$ cat src/rtl/booth_mul_arbiter_if.sv
// Requester / multiplier / response bundle for booth_mul_arbiter.
// slave is the arbiter side, master is the environment (clients plus booth_mul).
interface booth_mul_arbiter_if #(
   parameter int WORD_LEN = 8,
   parameter int N_REQ    = 4
);
   logic [N_REQ-1:0]          i_req_valid;
   logic [N_REQ*WORD_LEN-1:0] i_req_multiplier;
   logic [N_REQ*WORD_LEN-1:0] i_req_multiplicand;
   logic [N_REQ-1:0]          o_req_ready;
   logic                      i_hold;
   logic [WORD_LEN-1:0]       o_mul_multiplier;
   logic [WORD_LEN-1:0]       o_mul_multiplicand;
   logic [2*WORD_LEN-1:0]     i_mul_result;
   logic [N_REQ-1:0]          o_rsp_valid;
   logic [2*WORD_LEN-1:0]     o_rsp_result;
   logic                      o_busy;

   modport slave (
      input  i_req_valid, i_req_multiplier, i_req_multiplicand, i_hold, i_mul_result,
      output o_req_ready, o_mul_multiplier, o_mul_multiplicand, o_rsp_valid, o_rsp_result,
             o_busy
   );

   modport master (
      output i_req_valid, i_req_multiplier, i_req_multiplicand, i_hold, i_mul_result,
      input  o_req_ready, o_mul_multiplier, o_mul_multiplicand, o_rsp_valid, o_rsp_result,
             o_busy
   );
endinterface

$ cat src/rtl/booth_mul_arbiter.sv
// Round-robin sharing of one pipelined booth_mul among N_REQ requesters.
// One pair issued per cycle; an owner tag travels alongside the multiplier
// pipeline so each product is steered back to the requester that issued it.
module booth_mul_arbiter #(
   parameter int WORD_LEN    = 8,
   parameter int N_REQ       = 4,
   parameter int MUL_LATENCY = 2
) (
   input  logic                 i_clk,
   input  logic                 i_rst,
   booth_mul_arbiter_if.slave   bus
);
   localparam int             PTR_W   = (N_REQ > 1) ? $clog2(N_REQ) : 1;
   localparam logic [PTR_W:0] N_REQ_W = (PTR_W+1)'(N_REQ);
   localparam logic [PTR_W-1:0] LAST  = PTR_W'(N_REQ - 1);

   logic [PTR_W-1:0]                    ptr_q, ptr_d;
   logic                                grant_found;
   logic [PTR_W-1:0]                    grant_idx;
   logic [PTR_W:0]                      cand;
   logic                                hs;
   logic [N_REQ-1:0]                    ready;
   logic [WORD_LEN-1:0]                 mplier_q, mcand_q;
   logic [MUL_LATENCY:0]                tag_vld_q;
   logic [MUL_LATENCY:0][PTR_W-1:0]     tag_idx_q;
   logic [N_REQ-1:0]                    rsp_vld_q;
   logic [2*WORD_LEN-1:0]               rsp_res_q;

   // First valid requester at or after ptr, wrapping around
   always_comb begin
      grant_found = 1'b0;
      grant_idx   = '0;
      cand        = '0;
      for (int i = 0; i < N_REQ; i++) begin
         cand = {1'b0, ptr_q} + (PTR_W+1)'(i);
         if (cand >= N_REQ_W) cand = cand - N_REQ_W;
         if (!grant_found && bus.i_req_valid[cand[PTR_W-1:0]]) begin
            grant_found = 1'b1;
            grant_idx   = cand[PTR_W-1:0];
         end
      end
   end

   // Grant is suppressed while held or in reset; ready only ever rises on a valid lane
   always_comb begin
      ready = '0;
      hs    = grant_found && !bus.i_hold && !i_rst;
      if (hs) ready[grant_idx] = 1'b1;
   end

   // Pointer moves just past the winner, holds otherwise
   always_comb begin
      ptr_d = ptr_q;
      if (hs) ptr_d = (grant_idx == LAST) ? '0 : grant_idx + PTR_W'(1);
   end

   // Pointer and operand registers feeding the multiplier
   always_ff @(posedge i_clk) begin
      if (i_rst) begin
         ptr_q    <= '0;
         mplier_q <= '0;
         mcand_q  <= '0;
      end else begin
         ptr_q <= ptr_d;
         if (hs) begin
            mplier_q <= bus.i_req_multiplier[grant_idx*WORD_LEN +: WORD_LEN];
            mcand_q  <= bus.i_req_multiplicand[grant_idx*WORD_LEN +: WORD_LEN];
         end
      end
   end

   // Owner tags shadow the multiplier pipeline; the tail lines up with i_mul_result
   always_ff @(posedge i_clk) begin
      if (i_rst) begin
         tag_vld_q <= '0;
         tag_idx_q <= '0;
      end else begin
         tag_vld_q[0] <= hs;
         tag_idx_q[0] <= grant_idx;
         for (int s = 1; s <= MUL_LATENCY; s++) begin
            tag_vld_q[s] <= tag_vld_q[s-1];
            tag_idx_q[s] <= tag_idx_q[s-1];
         end
      end
   end

   // Capture the product for the tail owner; result holds between responses
   always_ff @(posedge i_clk) begin
      if (i_rst) begin
         rsp_vld_q <= '0;
         rsp_res_q <= '0;
      end else if (tag_vld_q[MUL_LATENCY]) begin
         rsp_vld_q <= N_REQ'(1) << tag_idx_q[MUL_LATENCY];
         rsp_res_q <= bus.i_mul_result;
      end else begin
         rsp_vld_q <= '0;
      end
   end

   assign bus.o_req_ready        = ready;
   assign bus.o_mul_multiplier   = mplier_q;
   assign bus.o_mul_multiplicand = mcand_q;
   assign bus.o_rsp_valid        = rsp_vld_q;
   assign bus.o_rsp_result       = rsp_res_q;
   assign bus.o_busy             = (|tag_vld_q) | (|rsp_vld_q);
endmodule

$ cat src/flat_wrapper.sv
// flat-port wrapper written by rule: the top's interface ports become plain ports
module booth_mul_arbiter_flat 
#(
   parameter int WORD_LEN    = 8,
   parameter int N_REQ       = 4,
   parameter int MUL_LATENCY = 2
)
  (i_clk, i_rst, bus_i_req_valid, bus_i_req_multiplier, bus_i_req_multiplicand, bus_i_hold, bus_i_mul_result, bus_o_req_ready, bus_o_mul_multiplier, bus_o_mul_multiplicand, bus_o_rsp_valid, bus_o_rsp_result, bus_o_busy);
  booth_mul_arbiter_if #(.WORD_LEN(WORD_LEN), .N_REQ(N_REQ)) bus_i ();
  input  logic i_clk;
  input  logic i_rst;
  input wire logic [$bits(bus_i.i_req_valid)-1:0] bus_i_req_valid;
  input wire logic [$bits(bus_i.i_req_multiplier)-1:0] bus_i_req_multiplier;
  input wire logic [$bits(bus_i.i_req_multiplicand)-1:0] bus_i_req_multiplicand;
  input wire logic [$bits(bus_i.i_hold)-1:0] bus_i_hold;
  input wire logic [$bits(bus_i.i_mul_result)-1:0] bus_i_mul_result;
  output wire logic [$bits(bus_i.o_req_ready)-1:0] bus_o_req_ready;
  output wire logic [$bits(bus_i.o_mul_multiplier)-1:0] bus_o_mul_multiplier;
  output wire logic [$bits(bus_i.o_mul_multiplicand)-1:0] bus_o_mul_multiplicand;
  output wire logic [$bits(bus_i.o_rsp_valid)-1:0] bus_o_rsp_valid;
  output wire logic [$bits(bus_i.o_rsp_result)-1:0] bus_o_rsp_result;
  output wire logic [$bits(bus_i.o_busy)-1:0] bus_o_busy;
  assign bus_i.i_req_valid = bus_i_req_valid;
  assign bus_i.i_req_multiplier = bus_i_req_multiplier;
  assign bus_i.i_req_multiplicand = bus_i_req_multiplicand;
  assign bus_i.i_hold = bus_i_hold;
  assign bus_i.i_mul_result = bus_i_mul_result;
  assign bus_o_req_ready = bus_i.o_req_ready;
  assign bus_o_mul_multiplier = bus_i.o_mul_multiplier;
  assign bus_o_mul_multiplicand = bus_i.o_mul_multiplicand;
  assign bus_o_rsp_valid = bus_i.o_rsp_valid;
  assign bus_o_rsp_result = bus_i.o_rsp_result;
  assign bus_o_busy = bus_i.o_busy;
  booth_mul_arbiter #(.WORD_LEN(WORD_LEN), .N_REQ(N_REQ), .MUL_LATENCY(MUL_LATENCY)) u_core (.i_clk(i_clk), .i_rst(i_rst), .bus(bus_i));
endmodule
$ cat config.mk
export PLATFORM = asap7
export DESIGN_NAME = booth_mul_arbiter_flat
export DESIGN_NICKNAME = d
export VERILOG_FILES = /design/src/rtl/booth_mul_arbiter_if.sv /design/src/rtl/booth_mul_arbiter.sv /design/src/flat_wrapper.sv
export SDC_FILE = /design/constraint.sdc
export NUM_CORES = 1
export LEC_CHECK = 0
export ABC_AREA = 1
export BUFFER_PORTS_ARGS = -buffer_cell BUFx2_ASAP7_75t_R
export CAP_MARGIN = 40
export CORE_MARGIN = 1
export CORE_UTILIZATION = 48
export CORNER = TC
export CTS_CLUSTER_DIAMETER = 15
export DETAILED_ROUTE_END_ITERATION = 16
export PLACE_DENSITY = 0.82
export SKIP_CTS_REPAIR_TIMING = 1
export SLEW_MARGIN = 5
export SYNTH_ARGS = -nofsm -noshare
export SYNTH_HDL_FRONTEND = slang
export SYNTH_SLANG_ARGS = --single-unit
$ cat constraint.sdc
# times in ps, capacitances in fF
create_clock -name i_clk -period 330 [get_ports i_clk]
set_clock_uncertainty 10 [all_clocks]
set_input_delay 33 -clock i_clk [delete_from_list [all_inputs] [get_ports i_clk]]
set_output_delay 33 -clock i_clk [all_outputs]
set_load 0.5 [all_outputs]
==> qor.yml, run 1 <==
outcome: "finished with violations"
violations: "negative hold slack, negative setup slack"
cts_sinks: 47
synthFlopType: "DFFHQNx1"
grt_pass1_wl_um: 1770
max-slew-margin-rel_pct: 69.5
dieWidth_um: 12.2
async_reset_ff_share_pct: 0
startpoint: "u_core.ptr_q[0]"
leakage_nw: 61.8
final_cells: 656
overflow: 0
floorplan.initialDensity_pct: 49.2
syn2layout_area_growth_pct: 37.7
ys_seq_elements: 47
vias: 4035
wire_per_inst_um: 1.77
syn_avg_cell_area_um2: 0.129
ir_worst_vdd_uv: 3820
gp_congestion: 0.549
grt_setup_unrepaired: "yes"
io_pins: 128
diodes: 0
grt_start_max_net_pins: 25
ff_latch_area_um2: 13.7
clock_tree.root_cell: "BUFx2"
critical_path.startpoint_type: "flip-flop"
synth_cell_types: 30
die_y_um: 12.2
period_minus_slack_ps: 404
nets: 668
tritoncts: "done"
die_area_um2: 149
grt_usage_pct: 9.04
path_clk_slew_ps: 46
finalSetupViolations: 22
tightest_slew_ps: 97.5
required_ps: 287
synthTopCellsByArea: "DFFHQNx1 (27%), OAI21x1 (13%), AOI21x1 (12%)"
endpoint_kind: "output port"
n_fill_cell: 477
drive_gt1_share_pct: 50.5
place_ws_ps: -11.7
r2r_setup_slack_ps: -47
detail-route-antenna-nets: 0
gr-usage-m2_pct: 20.2
m3_usage_pct: 17.7
drt-total-wl_um: 1160
worstHoldStart: "bus_i_req_multiplier[0]"
hp-class: "in -> reg"
via_per_inst: 6.15
synth_top_area_share_pct: 27.5
final_cell_mix: "BUFx2 (167), OAI21x1 (56), AOI21x1 (53), INVx1 (48), DFFHQNx1 (47)"
layout_worst_path_cycle_share_pct: 122
seq_area_frac_synth_pct: 27.5
layout_commonest_cell: "BUFx2"
final_util_pct: 67.8
path_class: "reg -> out"
synthesis.instances: 388
h-tree-depth: 2
syn-cell-area_um2: 49.9
clock_path_buffers: 2
timing.hold.ws_ps: -0.0257
synthesis.nets: 475
slew_viol_final: 0
finalSetupTns_ps: -970
hpwl_um: 900
grt_pass1_vias: 3871
row_count: 37
reg2reg_depth: 13
multi_input_area_um2: 31.4
drt_iter0_markers: 63
grtUsagem4_pct: 2.89
drv_cap: 0
setup_ws_ps: -74.2
rr_endpoint: "u_core.bus.o_mul_multiplicand[3]"
yosysWarnings: 1
p_total_mw: 0.683
placement.io_buffers: 127
hold_path_depth: 5
cts_buffers: 5
cp_max_fo: 6
reg2reg_from: "u_core.ptr_q[0]"
drc: 0
core_area_um2: 101
hold_violations: 1
insertion_delay_ps: 58
yosys.area.top_type: "DFFHQNx1"
arrival_ps: 361
powerDensity_nw_per_um2: 9930
fmax_ghz: 2.47
grt-busiest-layer: "M2"
whs_endpoint: "u_core.bus.o_mul_multiplier[0]"
first_pass_iters: 3
dp.cells: 593
[metrics by stage]
step / hold WS (ps) / cell area [um2]
2_1_floorplan: 38.6 / 51.6
3_3_place_gp: 39.5 / 63.4
3_5_place_dp: 40.4 / 63.4
4_1_cts: -10.2 / 64.2
5_1_grt: 0.348 / 68.7
6_report: -0.0257 / 68.7
[flip-flops by register name, summed over array words and instances (netlist names)]
register / cells
u_core.bus.o_mul_multiplier: 8
u_core.bus.o_mul_multiplicand: 8
u_core.tag_vld_q: 3
u_core.bus.o_rsp_result: 16
u_core.bus.o_rsp_valid: 4
u_core.ptr_q: 2
u_core.tag_idx_q: 6
[cell usage after synthesis (4+ instances only)]
cell / instances
AND4x1: 4
AOI21x1: 53
BUFx12f: 5
BUFx2: 10
BUFx3: 7
BUFx6f: 7
DFFHQNx1: 47
INVx1: 49
NAND2x1: 34
NAND2x2: 4
NAND3x1: 35
NOR2x1: 16
NOR2x2: 5
OA21x2: 33
OAI21x1: 56
[where the power goes]
part	switching, mW	internal, mW	leakage [nW]	total, mW
clock	0.0571	0.0316	0.853	0.0886
combinational	0.225	0.173	50.5	0.398
sequential	0.00610	0.190	10.4	0.196
total	0.288	0.395	61.8	0.683
[metal layers]
layer | vias up | wire [um]
M1 | 1647 | -
M2 | 2094 | 409
M3 | 230 | 572
M4 | 64 | 119
M5 | 0 | 57
M6 | 0 | 0
M7 | - | 0
[cells by family (layout without fill, tap and decap cells)]
logic type      after synthesis  count (layout)  share of synthesized area (%)
xor+xnor                      2               2                          0.672
compound gates              144             144                           32.6
simple gates                110             110                           26.3
buf+inv                      85             279                           12.9
flops                        47              47                           27.5
[worst max-delay path, cell delays in order, from the launching register on]
cell	delay (ps)
DFFHQNx1	66
BUFx6f	28
BUFx6f	20
AND2x4	20
OAI21x1	22
NAND2x2	24
BUFx3	26
NOR2x2	12
NAND3x1	12
AOI21x1	19
AND3x1	32
BUFx3	19
[worst max-delay path by stage]
| stage | endpoint | depth (start not counted) |
|---|---|---|
| floorplan | bus_o_req_ready[0] | 11 |
| global route | bus_o_req_ready[0] | 11 |
| CTS | bus_o_req_ready[0] | 12 |
| detailed placement | u_core.bus.o_mul_multiplier[4] | 14 |
| global placement | bus_o_req_ready[0] | 11 |
| finish | bus_o_req_ready[0] | 11 |
[layout make-up]
class                           instances  share of cell area, %
Inverter                               53                   3.56
Timing Repair Buffer                  218                   26.5
Sequential cell                        47                   19.9
Tap cell                               74                   3.14
Clock inverter                          2                  0.255
Multi-Input combinational cell        256                   45.7
Clock buffer                            6                  0.827
No activity file was read; power rests on OpenSTA's default activity.
==> inputs of run 2 (changes only) <==
--- a/config.mk
+++ b/config.mk
@@ -13,8 +13,7 @@
 export CORNER = TC
 export CTS_CLUSTER_DIAMETER = 15
 export DETAILED_ROUTE_END_ITERATION = 16
-export PLACE_DENSITY = 0.82
-export SKIP_CTS_REPAIR_TIMING = 1
+export PLACE_DENSITY = 0.79
 export SLEW_MARGIN = 5
 export SYNTH_ARGS = -nofsm -noshare
 export SYNTH_HDL_FRONTEND = slang
==> qor.yml, run 2 (synthesis results as in run 1) <==
grt_start_max_net_pins: 25  # unchanged
fmax_ghz: 2.49  # was 2.47 GHz
violations: "negative hold slack, negative setup slack"  # unchanged
grt-busiest-layer: "M2"  # unchanged
outcome: "finished with violations"  # unchanged
syn2layout_area_growth_pct: 40.8  # was 37.7%
drv_cap: 0  # unchanged
drt-total-wl_um: 1180  # was 1160 um
core_area_um2: 101  # unchanged
slew_viol_final: 0  # unchanged
insertion_delay_ps: 59  # was 58 ps
die_y_um: 12.2  # unchanged
hold_violations: 1  # unchanged
p_switching_mw: 0.299  # was 0.288 mW
clock_path_buffers: 2  # unchanged
io_pins: 128  # unchanged
h-tree-depth: 2  # unchanged
layout_worst_path_cycle_share_pct: 122  # about the same
finalSetupViolations: 21  # was 22
p_total_mw: 0.717  # was 0.683 mW
via_per_inst: 6.20  # was 6.15
leakage_nw: 62.4  # was 61.8 nW
detail-route-antenna-nets: 0  # unchanged
switching_share_pct: 41.7  # was 42.2%
timing.hold.ws_ps: -0.785  # was -0.0257 ps
reg2reg_from: "u_core.ptr_q[0]"  # unchanged
drt_iter0_markers: 60  # was 63
n_fill_cell: 456  # was 477
wl_m3_um: 578  # was 572 um
critical_path.startpoint_type: "flip-flop"  # unchanged
gp_congestion: 0.565  # was 0.549
wl_m4_um: 116  # was 119 um
comb_power_share_pct: 57.2  # was 58.3%
dieWidth_um: 12.2  # unchanged
vias: 4094  # was 4,035
rr_endpoint: "u_core.bus.o_mul_multiplicand[4]"  # was u_core.bus.o_mul_multiplicand[3]
hp-class: "in -> reg"  # unchanged
intPower_mw: 0.418  # was 0.395 mW
tritoncts: "done"  # unchanged
reg2reg_depth: 14  # was 13
r2r_setup_slack_ps: -67  # was -47 ps
wire_per_inst_um: 1.78  # was 1.77 um
max-slew-margin-rel_pct: 68.8  # was 69.5%
diodes: 0  # unchanged
grt_pass1_wl_um: 1950  # was 1770 um
critPathCapture: "bus_o_req_ready[2]"  # was bus_o_req_ready[0]
clock_power_share_pct: 15.5  # was 13.0%
drc: 0  # unchanged
clock_tree.root_cell: "BUFx2"  # unchanged
required_ps: 287  # about the same
gr-usage-m2_pct: 21.8  # was 20.2%
grt_pass1_vias: 4130  # was 3,871
die_area_um2: 149  # unchanged
grtUsagem4_pct: 2.75  # was 2.89%
grt_setup_unrepaired: "yes"  # unchanged
setup_ws_ps: -72.4  # was -74.2 ps
cp_max_fo: 7  # was 6
powerDensity_nw_per_um2: 10200  # was 9930 nW/um2
overflow: 0  # unchanged
cts_sinks: 47  # unchanged
m3_usage_pct: 19.9  # was 17.7%
grt_usage_pct: 9.87  # was 9.04%
hpwl_um: 885  # was 900 um
tightest_slew_ps: 99.8  # was 97.5 ps
startpoint: "u_core.ptr_q[0]"  # unchanged
final_cell_mix: "BUFx2 (176), OAI21x1 (56), AOI21x1 (53), INVx1 (49), DFFHQNx1 (46)"  # was BUFx2 (167), OAI21x1 (56), AOI21x1 (53), INVx1 (48), DFFHQNx1 (47)
placement.io_buffers: 127  # unchanged
largest_reg_flops: 16  # unchanged
arrival_ps: 359  # was 361 ps
finalSetupTns_ps: -1240  # was -970 ps
path_class: "reg -> out"  # unchanged
nets: 672  # was 668
wl_m2_um: 422  # was 409 um
endpoint_kind: "output port"  # unchanged
period_minus_slack_ps: 402  # was 404 ps
path_clk_slew_ps: 50  # was 46 ps
drive_gt1_share_pct: 52.0  # was 50.5%
ir_worst_vdd_uv: 4280  # was 3820 uV
floorplan.initialDensity_pct: 49.2  # unchanged
sequentialPowerShare_pct: 27.4  # was 28.7%
row_count: 37  # unchanged
layout_commonest_cell: "BUFx2"  # unchanged
first_pass_iters: 3  # unchanged
cts_buffers: 5  # unchanged
run 2: cell types whose count changed in the layout (fill, tap and decap cells not counted), moves of 2 or more:
cell     before  now
BUFx2       167  176
BUFx3        42   32
BUFx6f       11   15
NAND2x1      33   31
NAND2x2       5    7
NAND3x1      23   18
NAND3x2      12   17
run 2: how the worst min path moves through the flow:
stage / from / endpoint / slack (ps) / depth (start not counted)
3_5_place_dp: u_core.tag_idx_q[1] / u_core.tag_idx_q[3] / 39 / 1
2_1_floorplan: u_core.tag_idx_q[0] / u_core.tag_idx_q[2] / 39 / 1
6_report: bus_i_req_multiplier[19] / u_core.bus.o_mul_multiplier[3] / -0.8 / 5
5_1_grt: bus_i_req_multiplicand[23] / u_core.bus.o_mul_multiplicand[7] / 0.3 / 5
4_1_cts: bus_i_req_multiplier[19] / u_core.bus.o_mul_multiplier[3] / 0.08 / 5
3_3_place_gp: u_core.tag_idx_q[1] / u_core.tag_idx_q[3] / 40 / 1
run 2: power by group through the flow:
stage / clock (mW) / combinational, mW / sequential, mW
after floorplan: 0 / 0.306 / 0.202
after global placement: 0 / 0.360 / 0.204
after detailed placement: 0 / 0.364 / 0.204
after CTS: 0.111 / 0.398 / 0.196
after global routing: 0.116 / 0.429 / 0.197
final: 0.111 / 0.410 / 0.196
run 2: routing by layer:
metal,share of wire (%),vias to the layer above
M4,9.9,64
M7,0,-
M6,0,0
M2,36,2116
M1,-,1653
M5,4.9,0
M3,49,261
run 2: final cells by class:
type / instances / area (um2) / share of cell area (%)
clock buffers: 6 / 0.802 / 1.14
clock inverters: 2 / 0.394 / 0.560
inverters: 53 / 2.43 / 3.47
multi-input cells: 256 / 32.2 / 45.8
flip-flops and latches: 47 / 13.7 / 19.5
well taps: 74 / 2.16 / 3.07
repair buffers: 222 / 18.5 / 26.4
run 2: critical path, stage by stage, from the launching register on:
cell and delay [ps]:
DFFHQNx1 67, BUFx6f 29, AND2x2 27, OAI21x1 27
NAND2x2 24, BUFx6f 25, NOR2x2 12, AOI21x1 12
OAI21x1 25, AND3x1 33, BUFx3 18
run 2: repair_timing:
item                                   4_1_cts  5_1_grt
setup buffers                                9        7
gates cloned                                 1        0
endpoints found under the hold margin       33        2
gates resized for setup                     14       11
setup endpoints to repair                   21       24
pin swaps                                   21       18
hold buffers                                44        2
run 2: stage by stage:
stage	utilization, %	cells	setup slack (ps)	cell area (um2)
floorplan	-	388	-6.86	51.6
global placement	62.4	594	-2.93	63.3
detailed placement	62.4	594	-8.62	63.3
CTS	68.3	655	-70.9	69.3
global route	69.3	660	-87.9	70.2
finish	69.3	660	-72.4	70.2
==> inputs of run 3 (changes only) <==
--- a/config.mk
+++ b/config.mk
@@ -8,6 +8,7 @@
 export ABC_AREA = 1
 export BUFFER_PORTS_ARGS = -buffer_cell BUFx2_ASAP7_75t_R
 export CAP_MARGIN = 40
+export CORE_ASPECT_RATIO = 2
 export CORE_MARGIN = 1
 export CORE_UTILIZATION = 48
 export CORNER = TC
==> qor.yml, run 3 (synthesis results as in run 1) <==
outcome: "finished with violations"  # unchanged
violations: "negative setup slack"  # was negative hold slack, negative setup slack
final_cells: 668  # was 660
tritoncts: "done"  # unchanged
switching_share_pct: 41.2  # was 41.7%
top_layer_used: "M5"  # unchanged
placement.io_buffers: 127  # unchanged
cpLargestDelayFamily: "simple AND/OR/NAND/NOR gates"  # unchanged
die_area_um2: 151  # was 149 um2
hpwl_um: 992  # was 885 um
drc: 0  # unchanged
h-tree-depth: 2  # unchanged
detail-route-antenna-nets: 0  # unchanged
wire_per_inst_um: 1.86  # was 1.78 um
hold_path_depth: 5  # unchanged
drive_gt1_share_pct: 49.1  # was 52.0%
fmax_ghz: 2.52  # was 2.49 GHz
clock_path_buffers: 2  # unchanged
final_util_pct: 67.2  # was 69.3%
required_ps: 287  # about the same
reg2reg_depth: 13  # was 14
path_class: "reg -> out"  # unchanged
hp-class: "in -> reg"  # unchanged
wl_m2_um: 362  # was 422 um
place_area_um2: 64.0  # was 63.3 um2
wl_m4_um: 85  # was 116 um
cp_max_fo: 6  # was 7
crit_path_top_delay_cell: "DFFHQNx1"  # unchanged
hold_violations: 0  # was 1
reg2reg_from: "u_core.ptr_q[0]"  # unchanged
row_count: 53  # was 37
slew_viol_final: 0  # unchanged
leakage_nw: 61.0  # was 62.4 nW
setup_ws_ps: -66.4  # was -72.4 ps
drt_iter0_markers: 49  # was 60
clock_power_share_pct: 17.4  # was 15.5%
cp.depth: 11  # was 10
sequentialPowerShare_pct: 26.9  # was 27.4%
cts_buffers: 5  # unchanged
drv_cap: 0  # unchanged
max-slew-margin-rel_pct: 67.4  # was 68.8%
insertion_delay_ps: 60  # was 59 ps
vias: 4019  # was 4,094
syn2layout_area_growth_pct: 38.3  # was 40.8%
crit_top_cell: "NAND2x1"
layout_worst_path_cycle_share_pct: 120  # was 122%
clock_tree.root_cell: "BUFx4"  # was BUFx2
postLayoutCellArea_um2: 69.0  # was 70.2 um2
largest_reg_flops: 16  # unchanged
grt_start_max_net_pins: 25  # unchanged
first_pass_iters: 3  # unchanged
critical_path.startpoint_type: "flip-flop"  # unchanged
path_buf_inv: 4  # was 3
grt_pass1_wl_um: 1960  # was 1950 um
final_cell_mix: "BUFx2 (144), OAI21x1 (56), AOI21x1 (53), INVx1 (48), DFFHQNx1 (47)"  # was BUFx2 (176), OAI21x1 (56), AOI21x1 (53), INVx1 (49), DFFHQNx1 (46)
worstPathCellList: "BUFx6f -> BUFx6f -> NAND2x1 -> NAND2x1 -> NAND2x1 -> NAND3x1 -> BUFx3 -> OAI21x1 -> AOI21x1 -> AND3x1 -> BUFx2"  # was BUFx6f -> AND2x2 -> OAI21x1 -> NAND2x2 -> BUFx6f -> NOR2x2 -> AOI21x1 -> OAI21x1 -> AND3x1 -> BUFx3
dieWidth_um: 9.21  # was 12.2 um
r2r_setup_slack_ps: -40  # was -67 ps
rr_endpoint: "u_core.bus.o_mul_multiplier[5]"  # was u_core.bus.o_mul_multiplicand[4]
nets: 648  # was 672
io_pins: 128  # unchanged
grt_setup_unrepaired: "yes"  # unchanged
finalSetupViolations: 21  # unchanged
comb_power_share_pct: 55.7  # was 57.2%
p_switching_mw: 0.300  # was 0.299 mW
dp.cells: 626  # was 594
cts_sinks: 47  # unchanged
grt_usage_pct: 10.3  # was 9.87%
endpoint_kind: "output port"  # unchanged
overflow: 0  # unchanged
timing.hold.ws_ps: 1.22  # was -0.785 ps
path_clk_slew_ps: 31  # was 50 ps
period_minus_slack_ps: 396  # was 402 ps
powerDensity_nw_per_um2: 10500  # was 10,200 nW/um2
core_area_um2: 103  # was 101 um2
cpPeakStageDelay_ps: 63  # was 67 ps
layout_commonest_cell: "BUFx2"  # unchanged
whs_endpoint: "u_core.bus.o_mul_multiplier[3]"  # unchanged
worstHoldStart: "bus_i_req_multiplier[19]"  # unchanged
grt_pass1_vias: 4137  # was 4,130
via_per_inst: 6.02  # was 6.20
die_y_um: 16.4  # was 12.2 um
diodes: 0  # unchanged
ir_worst_vdd_uv: 4350  # was 4280 uV
floorplan.initialDensity_pct: 48.6  # was 49.2%
gp_congestion: 0.561  # was 0.565
wl_m3_um: 728  # was 578 um
drt-total-wl_um: 1240  # was 1180 um
tightest_slew_ps: 104  # was 99.8 ps
intPower_mw: 0.427  # was 0.418 mW
arrival_ps: 353  # was 359 ps
[run 3: cell count changes in the layout (fill, tap and decap cells not counted), sizes merged]
cell  change
BUF      -24
[run 3: through the flow]
stage / worst slack (ps) / setup TNS [ps] / power (mW)
floorplan: -6.86 / -82.9 / 0.508
global placement: -8.99 / -125 / 0.562
detailed placement: -15.1 / -215 / 0.566
CTS: -69.2 / -819 / 0.719
global route: -78.1 / -1040 / 0.750
finish: -66.4 / -802 / 0.727
[run 3: area by class of cell]
| class | count | area [um2] |
|---|---|---|
| Sequential cell | 47 | 13.7 |
| Clock inverter | 2 | 0.467 |
| Tap cell | 106 | 3.09 |
| Timing Repair Buffer | 198 | 16.8 |
| Clock buffer | 6 | 0.948 |
| Fill cell | 510 | 33.7 |
| Multi-Input combinational cell | 256 | 31.6 |
| Inverter | 53 | 2.45 |
[run 3: power groups by stage]
stage | combinational (mW) | clock, mW | sequential (mW)
6_report | 0.405 | 0.127 | 0.195
3_5_place_dp | 0.362 | 0 | 0.203
3_3_place_gp | 0.360 | 0 | 0.203
4_1_cts | 0.396 | 0.127 | 0.196
5_1_grt | 0.421 | 0.133 | 0.196
2_1_floorplan | 0.306 | 0 | 0.202
[run 3: per-layer routing]
layer | track usage, % | vias to the layer above
M4 | 2.11 | 66
M5 | 3.50 | 0
M7 | 0 | -
M6 | 0 | 0
M2 | 17.8 | 2131
M1 | - | 1607
M3 | 25.8 | 215
[run 3: worst max-delay path by stage]
stage,end,from
after global placement,u_core.bus.o_mul_multiplicand[5],u_core.ptr_q[0]
final,bus_o_req_ready[0],u_core.ptr_q[0]
after floorplan,bus_o_req_ready[0],u_core.ptr_q[0]
after global routing,bus_o_req_ready[1],u_core.ptr_q[0]
after detailed placement,u_core.bus.o_mul_multiplicand[2],u_core.ptr_q[0]
after CTS,bus_o_req_ready[0],u_core.ptr_q[0]
[run 3: repair_timing]
| item | CTS | global route |
|---|---|---|
| resized for setup | 16 | 7 |
| gates cloned | 2 | 0 |
| pin swaps | 28 | 8 |
| hold buffers | 20 | 0 |
| setup buffers | 11 | 2 |
| hold endpoints to repair | 19 | 0 |
| setup endpoints to repair | 21 | 24 |
[run 3: worst min-delay path, delay by kind of cell]
family,cells,cell delay (ps)
AOI/OAI and AO/OA,4,38
buffers and inverters,1,17
